## src/rtl/usart_bus_sequencer_if.sv

```systemverilog
// Byte-wide register bus between the USART sequencer and the USARTn block.
// The sequencer is the master; the USART returns read data with out_en.
interface usart_bus_sequencer_if;
    logic [11:0] ram_Addr;
    logic        ramre;
    logic        ramwe;
    logic [7:0]  dbus_out;
    logic [7:0]  dbus_in;
    logic        out_en;

    modport master (
        output ram_Addr, ramre, ramwe, dbus_out,
        input  dbus_in, out_en
    );

    modport slave (
        input  ram_Addr, ramre, ramwe, dbus_out,
        output dbus_in, out_en
    );
endinterface

```

## src/rtl/usart_bus_sequencer.sv

```systemverilog
// Configures a USARTn over the register bus, then polls UCSRnA and moves
// bytes between the TX/RX handshakes and UDRn.
module usart_bus_sequencer #(
    parameter logic [11:0] UDR_ADDR   = 12'h0C6,
    parameter logic [11:0] UCSRA_ADDR = 12'h0C0,
    parameter logic [11:0] UCSRB_ADDR = 12'h0C1,
    parameter logic [11:0] UCSRC_ADDR = 12'h0C2,
    parameter logic [11:0] UBRRH_ADDR = 12'h0C5,
    parameter logic [11:0] UBRRL_ADDR = 12'h0C4
) (
    input  logic                  cp2,
    input  logic                  ireset,
    input  logic                  cfg_start,
    input  logic [11:0]           cfg_ubrr,
    input  logic [7:0]            cfg_ucsra,
    input  logic [7:0]            cfg_ucsrb,
    input  logic [7:0]            cfg_ucsrc,
    output logic                  cfg_done,
    input  logic                  tx_valid,
    input  logic [7:0]            tx_data,
    output logic                  tx_ready,
    output logic                  rx_valid,
    output logic [7:0]            rx_data,
    output logic                  bus_err,
    usart_bus_sequencer_if.master bus
);

    typedef enum logic [3:0] {
        IDLE, CFG_H, CFG_L, CFG_A, CFG_C, CFG_B, POLL, RD_UDR, WR_UDR
    } state_t;

    state_t      state;
    state_t      state_nxt;
    logic [11:0] ubrr_q;
    logic [7:0]  ucsra_q;
    logic [7:0]  ucsrb_q;
    logic [7:0]  ucsrc_q;
    logic [7:0]  hold_q;
    logic        hold_full;
    logic        accept;

    assign cfg_done = (state == POLL) | (state == RD_UDR) | (state == WR_UDR);
    assign tx_ready = cfg_done & ~hold_full;
    assign accept   = tx_valid & tx_ready;

    always_ff @(posedge cp2 or posedge ireset) begin
        if (ireset) state <= IDLE;
        else        state <= state_nxt;
    end

    // UCSRnB goes last so TXEN/RXEN only rise once baud and framing are set
    always_comb begin
        state_nxt = state;
        if (cfg_start) begin
            state_nxt = CFG_H;
        end else begin
            unique case (state)
                IDLE:  state_nxt = IDLE;
                CFG_H: state_nxt = CFG_L;
                CFG_L: state_nxt = CFG_A;
                CFG_A: state_nxt = CFG_C;
                CFG_C: state_nxt = CFG_B;
                CFG_B: state_nxt = POLL;
                POLL: begin
                    if (!bus.out_en)                        state_nxt = POLL;
                    else if (bus.dbus_in[7])                state_nxt = RD_UDR;
                    else if (bus.dbus_in[5] && hold_full)   state_nxt = WR_UDR;
                    else                                    state_nxt = POLL;
                end
                RD_UDR: state_nxt = POLL;
                WR_UDR: state_nxt = POLL;
                default: state_nxt = IDLE;
            endcase
        end
    end

    always_comb begin
        bus.ram_Addr = 12'h000;
        bus.ramre    = 1'b0;
        bus.ramwe    = 1'b0;
        bus.dbus_out = 8'h00;
        unique case (state)
            CFG_H: begin
                bus.ramwe    = 1'b1;
                bus.ram_Addr = UBRRH_ADDR;
                bus.dbus_out = {4'b0000, ubrr_q[11:8]};
            end
            CFG_L: begin
                bus.ramwe    = 1'b1;
                bus.ram_Addr = UBRRL_ADDR;
                bus.dbus_out = ubrr_q[7:0];
            end
            CFG_A: begin
                bus.ramwe    = 1'b1;
                bus.ram_Addr = UCSRA_ADDR;
                bus.dbus_out = ucsra_q;
            end
            CFG_C: begin
                bus.ramwe    = 1'b1;
                bus.ram_Addr = UCSRC_ADDR;
                bus.dbus_out = ucsrc_q;
            end
            CFG_B: begin
                bus.ramwe    = 1'b1;
                bus.ram_Addr = UCSRB_ADDR;
                bus.dbus_out = ucsrb_q;
            end
            POLL: begin
                bus.ramre    = 1'b1;
                bus.ram_Addr = UCSRA_ADDR;
            end
            RD_UDR: begin
                bus.ramre    = 1'b1;
                bus.ram_Addr = UDR_ADDR;
            end
            WR_UDR: begin
                bus.ramwe    = 1'b1;
                bus.ram_Addr = UDR_ADDR;
                bus.dbus_out = hold_q;
            end
            default: ;
        endcase
    end

    // A restart discards any pending TX byte and any read completing now
    always_ff @(posedge cp2 or posedge ireset) begin
        if (ireset) begin
            ubrr_q    <= 12'h000;
            ucsra_q   <= 8'h00;
            ucsrb_q   <= 8'h00;
            ucsrc_q   <= 8'h00;
            hold_q    <= 8'h00;
            hold_full <= 1'b0;
            rx_valid  <= 1'b0;
            rx_data   <= 8'h00;
            bus_err   <= 1'b0;
        end else begin
            rx_valid <= 1'b0;
            if (cfg_start) begin
                ubrr_q    <= cfg_ubrr;
                ucsra_q   <= cfg_ucsra;
                ucsrb_q   <= cfg_ucsrb;
                ucsrc_q   <= cfg_ucsrc;
                hold_q    <= 8'h00;
                hold_full <= 1'b0;
                bus_err   <= 1'b0;
            end else begin
                if (state == POLL && !bus.out_en) bus_err <= 1'b1;
                if (state == RD_UDR) begin
                    if (bus.out_en) begin
                        rx_data  <= bus.dbus_in;
                        rx_valid <= 1'b1;
                    end else begin
                        bus_err <= 1'b1;
                    end
                end
                if (state == WR_UDR) begin
                    hold_q    <= 8'h00;
                    hold_full <= 1'b0;
                end
                if (accept) begin
                    hold_q    <= tx_data;
                    hold_full <= 1'b1;
                end
            end
        end
    end

endmodule
```

## src/flat_wrapper.sv

```systemverilog
// flat-port wrapper written by rule: the top's interface ports become plain ports
module usart_bus_sequencer_flat 
#(
    parameter logic [11:0] UDR_ADDR   = 12'h0C6,
    parameter logic [11:0] UCSRA_ADDR = 12'h0C0,
    parameter logic [11:0] UCSRB_ADDR = 12'h0C1,
    parameter logic [11:0] UCSRC_ADDR = 12'h0C2,
    parameter logic [11:0] UBRRH_ADDR = 12'h0C5,
    parameter logic [11:0] UBRRL_ADDR = 12'h0C4
)
  (cp2, ireset, cfg_start, cfg_ubrr, cfg_ucsra, cfg_ucsrb, cfg_ucsrc, cfg_done, tx_valid, tx_data, tx_ready, rx_valid, rx_data, bus_err, bus_ram_Addr, bus_ramre, bus_ramwe, bus_dbus_out, bus_dbus_in, bus_out_en);
  usart_bus_sequencer_if bus_i ();
  input  logic cp2;
  input  logic ireset;
  input  logic cfg_start;
  input  logic [11:0] cfg_ubrr;
  input  logic [7:0] cfg_ucsra;
  input  logic [7:0] cfg_ucsrb;
  input  logic [7:0] cfg_ucsrc;
  output logic cfg_done;
  input  logic tx_valid;
  input  logic [7:0] tx_data;
  output logic tx_ready;
  output logic rx_valid;
  output logic [7:0] rx_data;
  output logic bus_err;
  output wire logic [$bits(bus_i.ram_Addr)-1:0] bus_ram_Addr;
  output wire logic [$bits(bus_i.ramre)-1:0] bus_ramre;
  output wire logic [$bits(bus_i.ramwe)-1:0] bus_ramwe;
  output wire logic [$bits(bus_i.dbus_out)-1:0] bus_dbus_out;
  input wire logic [$bits(bus_i.dbus_in)-1:0] bus_dbus_in;
  input wire logic [$bits(bus_i.out_en)-1:0] bus_out_en;
  assign bus_ram_Addr = bus_i.ram_Addr;
  assign bus_ramre = bus_i.ramre;
  assign bus_ramwe = bus_i.ramwe;
  assign bus_dbus_out = bus_i.dbus_out;
  assign bus_i.dbus_in = bus_dbus_in;
  assign bus_i.out_en = bus_out_en;
  usart_bus_sequencer #(.UDR_ADDR(UDR_ADDR), .UCSRA_ADDR(UCSRA_ADDR), .UCSRB_ADDR(UCSRB_ADDR), .UCSRC_ADDR(UCSRC_ADDR), .UBRRH_ADDR(UBRRH_ADDR), .UBRRL_ADDR(UBRRL_ADDR)) u_core (.cp2(cp2), .ireset(ireset), .cfg_start(cfg_start), .cfg_ubrr(cfg_ubrr), .cfg_ucsra(cfg_ucsra), .cfg_ucsrb(cfg_ucsrb), .cfg_ucsrc(cfg_ucsrc), .cfg_done(cfg_done), .tx_valid(tx_valid), .tx_data(tx_data), .tx_ready(tx_ready), .rx_valid(rx_valid), .rx_data(rx_data), .bus_err(bus_err), .bus(bus_i));
endmodule
```

## config.mk

```make
export PLATFORM = asap7
export DESIGN_NAME = usart_bus_sequencer_flat
export DESIGN_NICKNAME = d
export VERILOG_FILES = /design/src/rtl/usart_bus_sequencer_if.sv /design/src/rtl/usart_bus_sequencer.sv /design/src/flat_wrapper.sv
export SDC_FILE = /design/constraint.sdc
export NUM_CORES = 1
export LEC_CHECK = 0
export ABC_AREA = 1
export BUFFER_PORTS_ARGS = -buffer_cell BUFx2_ASAP7_75t_R
export CORE_MARGIN = 2
export CORE_UTILIZATION = 45
export CORNER = TC
export DETAILED_ROUTE_END_ITERATION = 10
export GPL_TIMING_DRIVEN = 0
export PLACE_DENSITY = 0.72
export SLEW_MARGIN = 10
export SYNTH_ARGS = -nofsm -noshare
export SYNTH_HDL_FRONTEND = slang
export SYNTH_SLANG_ARGS = --single-unit
```

## constraint.sdc

```tcl
# times in ps, capacitances in fF
create_clock -name cp2 -period 910 [get_ports cp2]
set_input_delay 136.5 -clock cp2 [delete_from_list [all_inputs] [get_ports cp2]]
set_output_delay 136.5 -clock cp2 [all_outputs]
set_load 0.5 [all_outputs]
```

## asap7_excerpts/config.mk

```make
# Some lines of asap7/config.mk
# A value set with ?= is a default, which the design's own settings replace.
export DONT_USE_CELLS          = *x1p*_ASAP7* *xp*_ASAP7*
export DONT_USE_CELLS          += SDF* ICG*
export MIN_ROUTING_LAYER       ?= M2
export MIN_CLK_ROUTING_LAYER   ?= M4
export MAX_ROUTING_LAYER       ?= M7
```

## asap7_excerpts/tech.lef

```lef
# Some lines of asap7/lef/asap7_tech_1x_201209.lef
LAYER M1
  TYPE ROUTING ;
  DIRECTION VERTICAL ;
  PITCH 0.036 ;
  WIDTH 0.018 ;
END M1
LAYER M2
  TYPE ROUTING ;
  DIRECTION HORIZONTAL ;
  WIDTH 0.018 ;
  PITCH 0.045 0.036 ;
END M2
LAYER M3
  TYPE ROUTING ;
  DIRECTION VERTICAL ;
  PITCH 0.036 ;
  WIDTH 0.018 ;
END M3
LAYER M4
  TYPE ROUTING ;
  DIRECTION HORIZONTAL ;
  PITCH 0.048 ;
  WIDTH 0.024 ;
END M4
LAYER M5
  TYPE ROUTING ;
  DIRECTION VERTICAL ;
  PITCH 0.048 ;
  WIDTH 0.024 ;
END M5
LAYER M6
  TYPE ROUTING ;
  DIRECTION HORIZONTAL ;
  PITCH 0.064 ;
  WIDTH 0.032 ;
END M6
LAYER M7
  TYPE ROUTING ;
  DIRECTION VERTICAL ;
  PITCH 0.064 ;
  WIDTH 0.032 ;
  TYPE ROUTING ;
  DIRECTION VERTICAL ;
END M7
# Some lines of asap7/lef/asap7sc7p5t_28_R_1x_220121a.lef
SITE asap7sc7p5t
  CLASS CORE ;
  SIZE 0.054 BY 0.270 ;
END asap7sc7p5t
```

## asap7_excerpts/setRC.tcl

```tcl
# Some lines of asap7/setRC.tcl
# Resistance in kohm and capacitance in fF, per um of wire. Final timing uses extracted values instead.
set_layer_rc -layer M2 -resistance 4.62311E-02 -capacitance 1.84542E-01
set_layer_rc -layer M3 -resistance 3.63251E-02 -capacitance 1.53955E-01
set_layer_rc -layer M4 -resistance 2.03083E-02 -capacitance 1.89434E-01
set_layer_rc -layer M5 -resistance 1.93005E-02 -capacitance 1.71593E-01
set_layer_rc -layer M6 -resistance 1.18619E-02 -capacitance 1.76146E-01
set_layer_rc -layer M7 -resistance 1.25311E-02 -capacitance 1.47030E-01
set_wire_rc -signal -resistance 3.23151E-02 -capacitance 1.73323E-01
set_wire_rc -clock -resistance 5.13971E-02 -capacitance 1.44549E-01
```

## asap7_excerpts/cells.lib

```liberty
/* Excerpt of the cell library that the flow read, with its values unchanged. Cells: for some kinds
   of gate, the type with the most total area after synthesis. Some cells of the worst setup path
   after synthesis are included. Delay tables are given for some arcs of that path, cut to the rows
   and columns near its slews and loads. Units and nominal conditions, the same in each file, are
   given once. Everything else is left out. */
/* asap7/lib/NLDM/asap7sc7p5t_AO_RVT_TT_nldm_211120.lib.gz */
library (asap7sc7p5t_AO_RVT_TT_nldm_211120) {
  delay_model : table_lookup;
  capacitive_load_unit (1,ff);
  leakage_power_unit : "1pW";
  time_unit : "1ps";
  voltage_unit : "1V";
  input_threshold_pct_fall : 50;
  input_threshold_pct_rise : 50;
  nom_temperature : 25;
  nom_voltage : 0.7;
  output_threshold_pct_fall : 50;
  output_threshold_pct_rise : 50;
  slew_lower_threshold_pct_fall : 10;
  slew_lower_threshold_pct_rise : 10;
  slew_upper_threshold_pct_fall : 90;
  slew_upper_threshold_pct_rise : 90;
  operating_conditions (PVT_0P7V_25C) {
    process : 1;
    temperature : 25;
    voltage : 0.7;
  }
  cell (AO21x1_ASAP7_75t_R) {
    area : 0.08748;
    leakage_power () {
      value : 121.333;
    }
    pin (Y) {
      direction : output;
      function : "(A1 * A2) + (B)";
      max_capacitance : 46.08;
    }
    pin (A1) {
      direction : input;
      capacitance : 0.556025;
    }
    pin (A2) {
      direction : input;
      capacitance : 0.57002;
    }
    pin (B) {
      direction : input;
      capacitance : 0.570737;
    }
  }
}
/* asap7/lib/NLDM/asap7sc7p5t_INVBUF_RVT_TT_nldm_220122.lib.gz */
library (asap7sc7p5t_INVBUF_RVT_TT_nldm_211120) {
  lu_table_template (delay_template_7x7_x1) {
    variable_1 : input_net_transition;
    variable_2 : total_output_net_capacitance;
  }
  cell (BUFx2_ASAP7_75t_R) {
    area : 0.0729;
    pin (Y) {
      direction : output;
      function : "A";
      max_capacitance : 92.16;
      timing () {
        related_pin : "A";
        timing_sense : positive_unate;
        timing_type : combinational;
        cell_fall (delay_template_7x7_x1) {
          index_1 ("5, 10, 20");
          index_2 ("1.44, 2.88, 5.76, 11.52, 23.04");
          values ( \
            "18.469, 21.5177, 26.7805, 36.4587, 55.2937", \
            "20.1543, 23.2247, 28.4881, 38.1668, 57.0363", \
            "23.8343, 26.8191, 32.0155, 41.7962, 60.6564" \
          );
        }
      }
    }
    pin (A) {
      direction : input;
      capacitance : 0.534279;
    }
  }
  cell (INVx1_ASAP7_75t_R) {
    area : 0.04374;
    leakage_power () {
      value : 51.1588;
    }
    pin (Y) {
      direction : output;
      function : "!A";
      max_capacitance : 46.08;
      timing () {
        related_pin : "A";
        timing_sense : negative_unate;
        timing_type : combinational;
        cell_fall (delay_template_7x7_x1) {
          index_1 ("40, 80, 160");
          index_2 ("1.44, 2.88");
          values ( \
            "17.8226, 24.5832", \
            "23.7179, 33.1966", \
            "31.2389, 44.3655" \
          );
        }
      }
    }
    pin (A) {
      direction : input;
      capacitance : 0.619928;
    }
  }
}
/* asap7/lib/NLDM/asap7sc7p5t_SEQ_RVT_TT_nldm_220123.lib */
library (asap7sc7p5t_SEQ_RVT_TT_nldm_220123) {
  lu_table_template (delay_template_7x7) {
    variable_1 : input_net_transition;
    variable_2 : total_output_net_capacitance;
  }
  cell (DFFASRHQNx1_ASAP7_75t_R) {
    area : 0.37908;
    leakage_power () {
      value : 288.555;
    }
    pin (QN) {
      direction : output;
      function : "IQN";
      max_capacitance : 46.08;
      timing () {
        related_pin : "CLK";
        timing_sense : non_unate;
        timing_type : rising_edge;
        cell_fall (delay_template_7x7) {
          index_1 ("5, 10, 20");
          index_2 ("2.88, 5.76, 11.52");
          values ( \
            "67.2161, 80.6453, 102.26", \
            "68.9454, 82.3745, 103.994", \
            "72.3062, 85.7377, 107.359" \
          );
        }
      }
    }
    pin (CLK) {
      direction : input;
      capacitance : 0.462899;
    }
    pin (D) {
      direction : input;
      capacitance : 0.561679;
    }
    pin (RESETN) {
      direction : input;
      capacitance : 0.73979;
    }
    pin (SETN) {
      direction : input;
      capacitance : 1.07945;
    }
    ff (IQN,IQNN) {
      clear : "!SETN";
      clocked_on : "CLK";
      next_state : "!D";
      preset : "!RESETN";
    }
  }
}
/* asap7/lib/NLDM/asap7sc7p5t_SIMPLE_RVT_TT_nldm_211120.lib.gz */
library (asap7sc7p5t_SIMPLE_RVT_TT_nldm_211120) {
  lu_table_template (delay_template_7x7_x1) {
    variable_1 : input_net_transition;
    variable_2 : total_output_net_capacitance;
  }
  cell (AND3x1_ASAP7_75t_R) {
    area : 0.08748;
    pin (Y) {
      direction : output;
      function : "(A * B * C)";
      max_capacitance : 46.08;
      timing () {
        related_pin : "A";
        timing_sense : positive_unate;
        timing_type : combinational;
        cell_fall (delay_template_7x7_x1) {
          index_1 ("20, 40, 80");
          index_2 ("0.72, 1.44, 2.88");
          values ( \
            "18.9512, 21.6271, 26.5199", \
            "23.537, 26.3348, 31.3535", \
            "29.7724, 32.7589, 37.8929" \
          );
        }
      }
    }
    pin (A) {
      direction : input;
      capacitance : 0.589755;
    }
    pin (B) {
      direction : input;
      capacitance : 0.553015;
    }
    pin (C) {
      direction : input;
      capacitance : 0.55229;
    }
  }
  cell (NAND2x1_ASAP7_75t_R) {
    area : 0.08748;
    leakage_power () {
      value : 91.2355;
    }
    pin (Y) {
      direction : output;
      function : "(!A) + (!B)";
      max_capacitance : 46.08;
      timing () {
        related_pin : "B";
        timing_sense : negative_unate;
        timing_type : combinational;
        cell_rise (delay_template_7x7_x1) {
          index_1 ("20, 40, 80, 160");
          index_2 ("1.44, 2.88, 5.76, 11.52");
          values ( \
            "16.7799, 22.6515, 34.1504, 57.0868", \
            "22.5123, 29.8862, 41.8162, 64.6018", \
            "30.6965, 40.686, 55.8825, 79.3889", \
            "42.2914, 56.0224, 77.1194, 108.249" \
          );
        }
      }
    }
    pin (A) {
      direction : input;
      capacitance : 0.990183;
    }
    pin (B) {
      direction : input;
      capacitance : 0.990331;
    }
  }
  cell (NOR2x1_ASAP7_75t_R) {
    area : 0.08748;
    leakage_power () {
      value : 82.0628;
    }
    pin (Y) {
      direction : output;
      function : "(!A * !B)";
      max_capacitance : 46.08;
    }
    pin (A) {
      direction : input;
      capacitance : 1.00136;
    }
    pin (B) {
      direction : input;
      capacitance : 1.01718;
    }
  }
  cell (OR3x1_ASAP7_75t_R) {
    area : 0.08748;
    pin (Y) {
      direction : output;
      function : "(A) + (B) + (C)";
      max_capacitance : 46.08;
      timing () {
        related_pin : "A";
        timing_sense : positive_unate;
        timing_type : combinational;
        cell_fall (delay_template_7x7_x1) {
          index_1 ("10, 20, 40");
          index_2 ("0.72, 1.44, 2.88");
          values ( \
            "26.7856, 30.3813, 36.3023", \
            "29.6559, 33.2429, 39.1567", \
            "35.1281, 38.7962, 44.7739" \
          );
        }
      }
    }
    pin (A) {
      direction : input;
      capacitance : 0.591509;
    }
    pin (B) {
      direction : input;
      capacitance : 0.553062;
    }
    pin (C) {
      direction : input;
      capacitance : 0.553348;
    }
  }
}
```

* Cells and area after synthesis, for the excerpt's cell types *
cells by type
  cell type                      number  area (µm²)
  DFFASRHQNx1                    59      22.366
  NOR2x1                         68      5.949
  AO21x1                         46      4.024
  NAND2x1                        31      2.712
  INVx1                          46      2.012
  BUFx2                          18      1.312
  OR3x1                          6       0.525
  AND3x1                         5       0.437
  types not in the excerpt (23)  59      7.990
  total                          338     47.327

* Cell delays on the worst setup path before layout *
OpenSTA, ideal clock, no wires.

launch
  path kind = register to output
  clock arrival at the launching flip-flop = 0.0 ps

arcs
  cell type    pins     edge in and out  input slew (ps)  output load (fF)  cell delay (ps)  output arrival (ps)
  DFFASRHQNx1  CLK->QN  rise->fall       0.0              6.54              81.8             81.8
  NAND2x1      B->Y     fall->rise       61.2             3.59              39.0             120.8
  INVx1        A->Y     rise->fall       47.1             2.17              22.5             143.4
  AND3x1       A->Y     fall->fall       25.2             0.53              19.4             162.8
  BUFx2        A->Y     fall->fall       7.4              6.89              29.5             192.3
  OR2x2        B->Y     fall->fall       27.3             1.18              28.9             221.2
  OR3x1        A->Y     fall->fall       10.7             1.03              28.5             249.7
  BUFx2        A->Y     fall->fall       14.1             0.50              19.7             269.4

end of the path
  arrival time = 269.4 ps
  required time = 773.5 ps
  setup slack = 504.1 ps

==> impl_metrics.json <==
{
  "rsz0062_at_grt": "false",
  "critPathArrivalTime_ps": 381,
  "ant_nets": 0,
  "startpoint_type": "flop",
  "fin_ws_ps": 392,
  "drv_cap": 0,
  "busiest_layer": "M2",
  "fin_nets": 555,
  "grt_max_degree": 29,
  "initial_core_util_pct": 46.7,
  "yosys.area_share.adder_pct": 0,
  "gr-usage-m2_pct": 14.1,
  "die_h_um": 14.3,
  "holdWs_ps": 71.5,
  "ys_seq_area_share_pct": 47.3,
  "required_ps": 774,
  "synth_comb_area_leader": "simple AND/OR/NAND/NOR gates",
  "post_drt_wl_per_cell_um": 1.87,
  "rows": 37,
  "tightest_slew_ps": 85.5,
  "worst_setup_path_end_kind": "primary output",
  "grt_usage_pct": 6.62,
  "powerDensity_nw_per_um2": 3570,
  "m4_usage_pct": 3.33,
  "final_common_cell": "BUFx2",
  "synth.avg_cell_area_um2": 0.140,
  "holdBufCountCts": 0,
  "critPathKind": "reg2out",
  "grt_pass1_vias": 3266,
  "final_cell_mix": "BUFx2, NOR2x1, DFFASRHQNx1, TIEHIx1, AO21x1",
  "cts_buffers": 9,
  "syn-cell-area_um2": 47.3,
  "cts_tree": "built",
  "drt_iter0_drc": 87,
  "h-tree-depth": 3,
  "utilization_pct": 59.8,
  "portBuffers": 83,
  "path_cells": "NAND2x1 -> INVx1 -> AND3x1 -> BUFx2 -> OR2x2 -> OR3x1 -> BUFx2 -> BUFx2",
  "drc_errors": 0,
  "wl_um": 1080,
  "period_share_pct": 56.9,
  "m3_usage_pct": 11.7,
  "dp_hpwl_um": 877,
  "gp_congestion": 0.578,
  "finalCriticalPeriod_ps": 518,
  "cts_sinks": 59,
  "cts_max_path_buffers": 2,
  "ys_seq_elements": 59,
  "clk_pin_slew_ps": 30,
  "fmax_ghz": 1.93,
  "hp-class": "reg2reg",
  "slew_headroom_pct": 73.3,
  "grt_overflow_total": 0,
  "die_w_um": 14.3,
  "slew_viol_final": 0,
  "syn_inst": 338,
  "yosysWarningCount": 1,
  "via_per_inst": 5.89,
  "cts_root_buffer": "BUFx2",
  "status": "complete, no violations",
  "area_growth_pct": 28.2,
  "grt_first_pass_wirelength_um": 1720,
  "synthDistinctLibCells": 31,
  "crit_fanout": 8,
  "core_area_um2": 101,
  "dieArea_um2": 203,
  "place_worst_setup_slack_ps": 468,
  "setup_viol": 0,
  "post_synth_and_or_nand_nor_area_fraction_pct": 29.1,
  "ir_drop_mv": 1.62,
  "drive_gt1_share_pct": 28.0,
  "cpMaxStageDelayCell": "DFFASRHQNx1",
  "vias": 3401,
  "finalHoldViolations": 0,
  "crit_top_cell": "BUFx2",
  "diodes": 0,
  "cellLeakagePower_nw": 40.9,
  "power_mw": 0.216,
  "fin_skew_ps": 4.47,
  "max_stage_delay_ps": 91,
  "clock_latency_ps": 62,
  "synth-xor-area-share_pct": 0,
  "cts_setup_buffers": 0,
  "synth_compound_area_share_pct": 14.7,
  "cts_resized": 0,
  "setup_tns_ps": 0,
  "dr.pass1.iters": 3,
  "ios": 91
}
cells in the mapped netlist:
library cell | instances | share of area [%]
TIEHIx1 | 1 | 0.092
INVx2 | 2 | 0.25
AOI211x1 | 4 | 1.5
BUFx6f | 1 | 0.31
OR2x2 | 2 | 0.37
OA21x2 | 2 | 0.43
NAND3x1 | 13 | 4.4
NAND2x2 | 2 | 0.62
NOR3x2 | 1 | 0.62
OR4x1 | 4 | 0.86
OAI21x1 | 1 | 0.25
INVx3 | 1 | 0.15
DFFASRHQNx1 | 59 | 47
NAND2x1 | 31 | 5.7
AND3x1 | 5 | 0.92
TIELOx1 | 1 | 0.092
INVx1 | 46 | 4.3
AO21x1 | 46 | 8.5
BUFx4f | 1 | 0.25
AOI22x1 | 6 | 1.8
OA22x2 | 4 | 1.2
OR3x1 | 6 | 1.1
BUFx2 | 18 | 2.8
NOR3x1 | 2 | 0.68
BUFx3 | 1 | 0.18
BUFx12f | 1 | 0.55
AND4x1 | 2 | 0.43
NOR2x1 | 68 | 13
AND2x2 | 1 | 0.18
NOR2x2 | 2 | 0.62
AOI21x1 | 4 | 0.99
per-layer routing:
layer  wire length [um]  share of wire [%]  vias to the layer above
M1                    -                  -                     1317
M2                  414                 38                     1815
M3                  484                 45                      200
M4                  106                9.8                       69
M5                   75                6.9                        0
M6                    0                  0                        0
M7                    0                  0                        -
power breakdown:
| part | internal [mW] | leakage [nW] | switching [mW] |
|---|---|---|---|
| combinational | 0.0384 | 28.8 | 0.0399 |
| clock | 0.0311 | 2.01 | 0.0268 |
| sequential | 0.0719 | 10.0 | 0.00837 |
path summary, 6_finish.rpt:
check | depth (start not counted) | start | end | slack (ps)
worst max register to register | 7 | u_core.state[2]$_DFF_PP0_ | u_core.hold_q[4]$_DFFE_PP0P_ | 613
max in group asynchronous | 3 | ireset | u_core.ucsra_q[3]$_DFFE_PP0P_ | 773
min in group asynchronous | 2 | ireset | u_core.ucsrc_q[7]$_DFFE_PP0P_ | 74
worst min register to register | 2 | u_core.ubrr_q[3]$_DFFE_PP0P_ | u_core.ubrr_q[3]$_DFFE_PP0P_ | 72
worst max-delay path | 8 | u_core.state[3]$_DFF_PP0_ | bus_ram_Addr[7] | 392
worst min-delay path | 2 | u_core.ubrr_q[3]$_DFFE_PP0P_ | u_core.ubrr_q[3]$_DFFE_PP0P_ | 72
flip-flops by register name, summed over array words and instances, names as in the netlist:
| name | cells |
|---|---|
| u_core.rx_data | 8 |
| u_core.ucsra_q | 8 |
| u_core.ucsrb_q | 8 |
| u_core.state | 4 |
| u_core.ubrr_q | 12 |
| u_core.ucsrc_q | 8 |
| u_core.bus_err | 1 |
| u_core.rx_valid | 1 |
| u_core.hold_full | 1 |
| u_core.hold_q | 8 |
worst max-delay path, delay by kind of cell, from the launching register on:
| kind | cells | cell delay, ps |
|---|---|---|
| AND/OR/NAND/NOR | 4 | 129 |
| buffers and inverters | 4 | 95 |
| flip-flops | 1 | 91 |
stage by stage:
| step | cells | instance area, um2 |
|---|---|---|
| 2_1_floorplan | 402 | 50.1 |
| 3_3_place_gp | 559 | 58.3 |
| 3_5_place_dp | 561 | 59.0 |
| 4_1_cts | 577 | 60.7 |
| 5_1_grt | 577 | 60.7 |
| 6_report | 577 | 60.7 |
cells by family after synthesis:
logic type | Yosys count
other | 2
AND/OR/NAND/NOR | 139
buffers and inverters | 71
AO/OA/AOI/OAI | 67
flip-flops | 59
area by class of cell:
cell class,instances,area [um2]
clock buffers,16,1.71
repair buffers,85,6.69
well taps,74,2.16
flip-flops and latches,59,22.4
fillers,588,40.7
plain buffers,22,1.92
tie cells,66,2.89
inverters,49,2.22
multi-input cells,206,20.7
(Power assumes the default switching activity.)
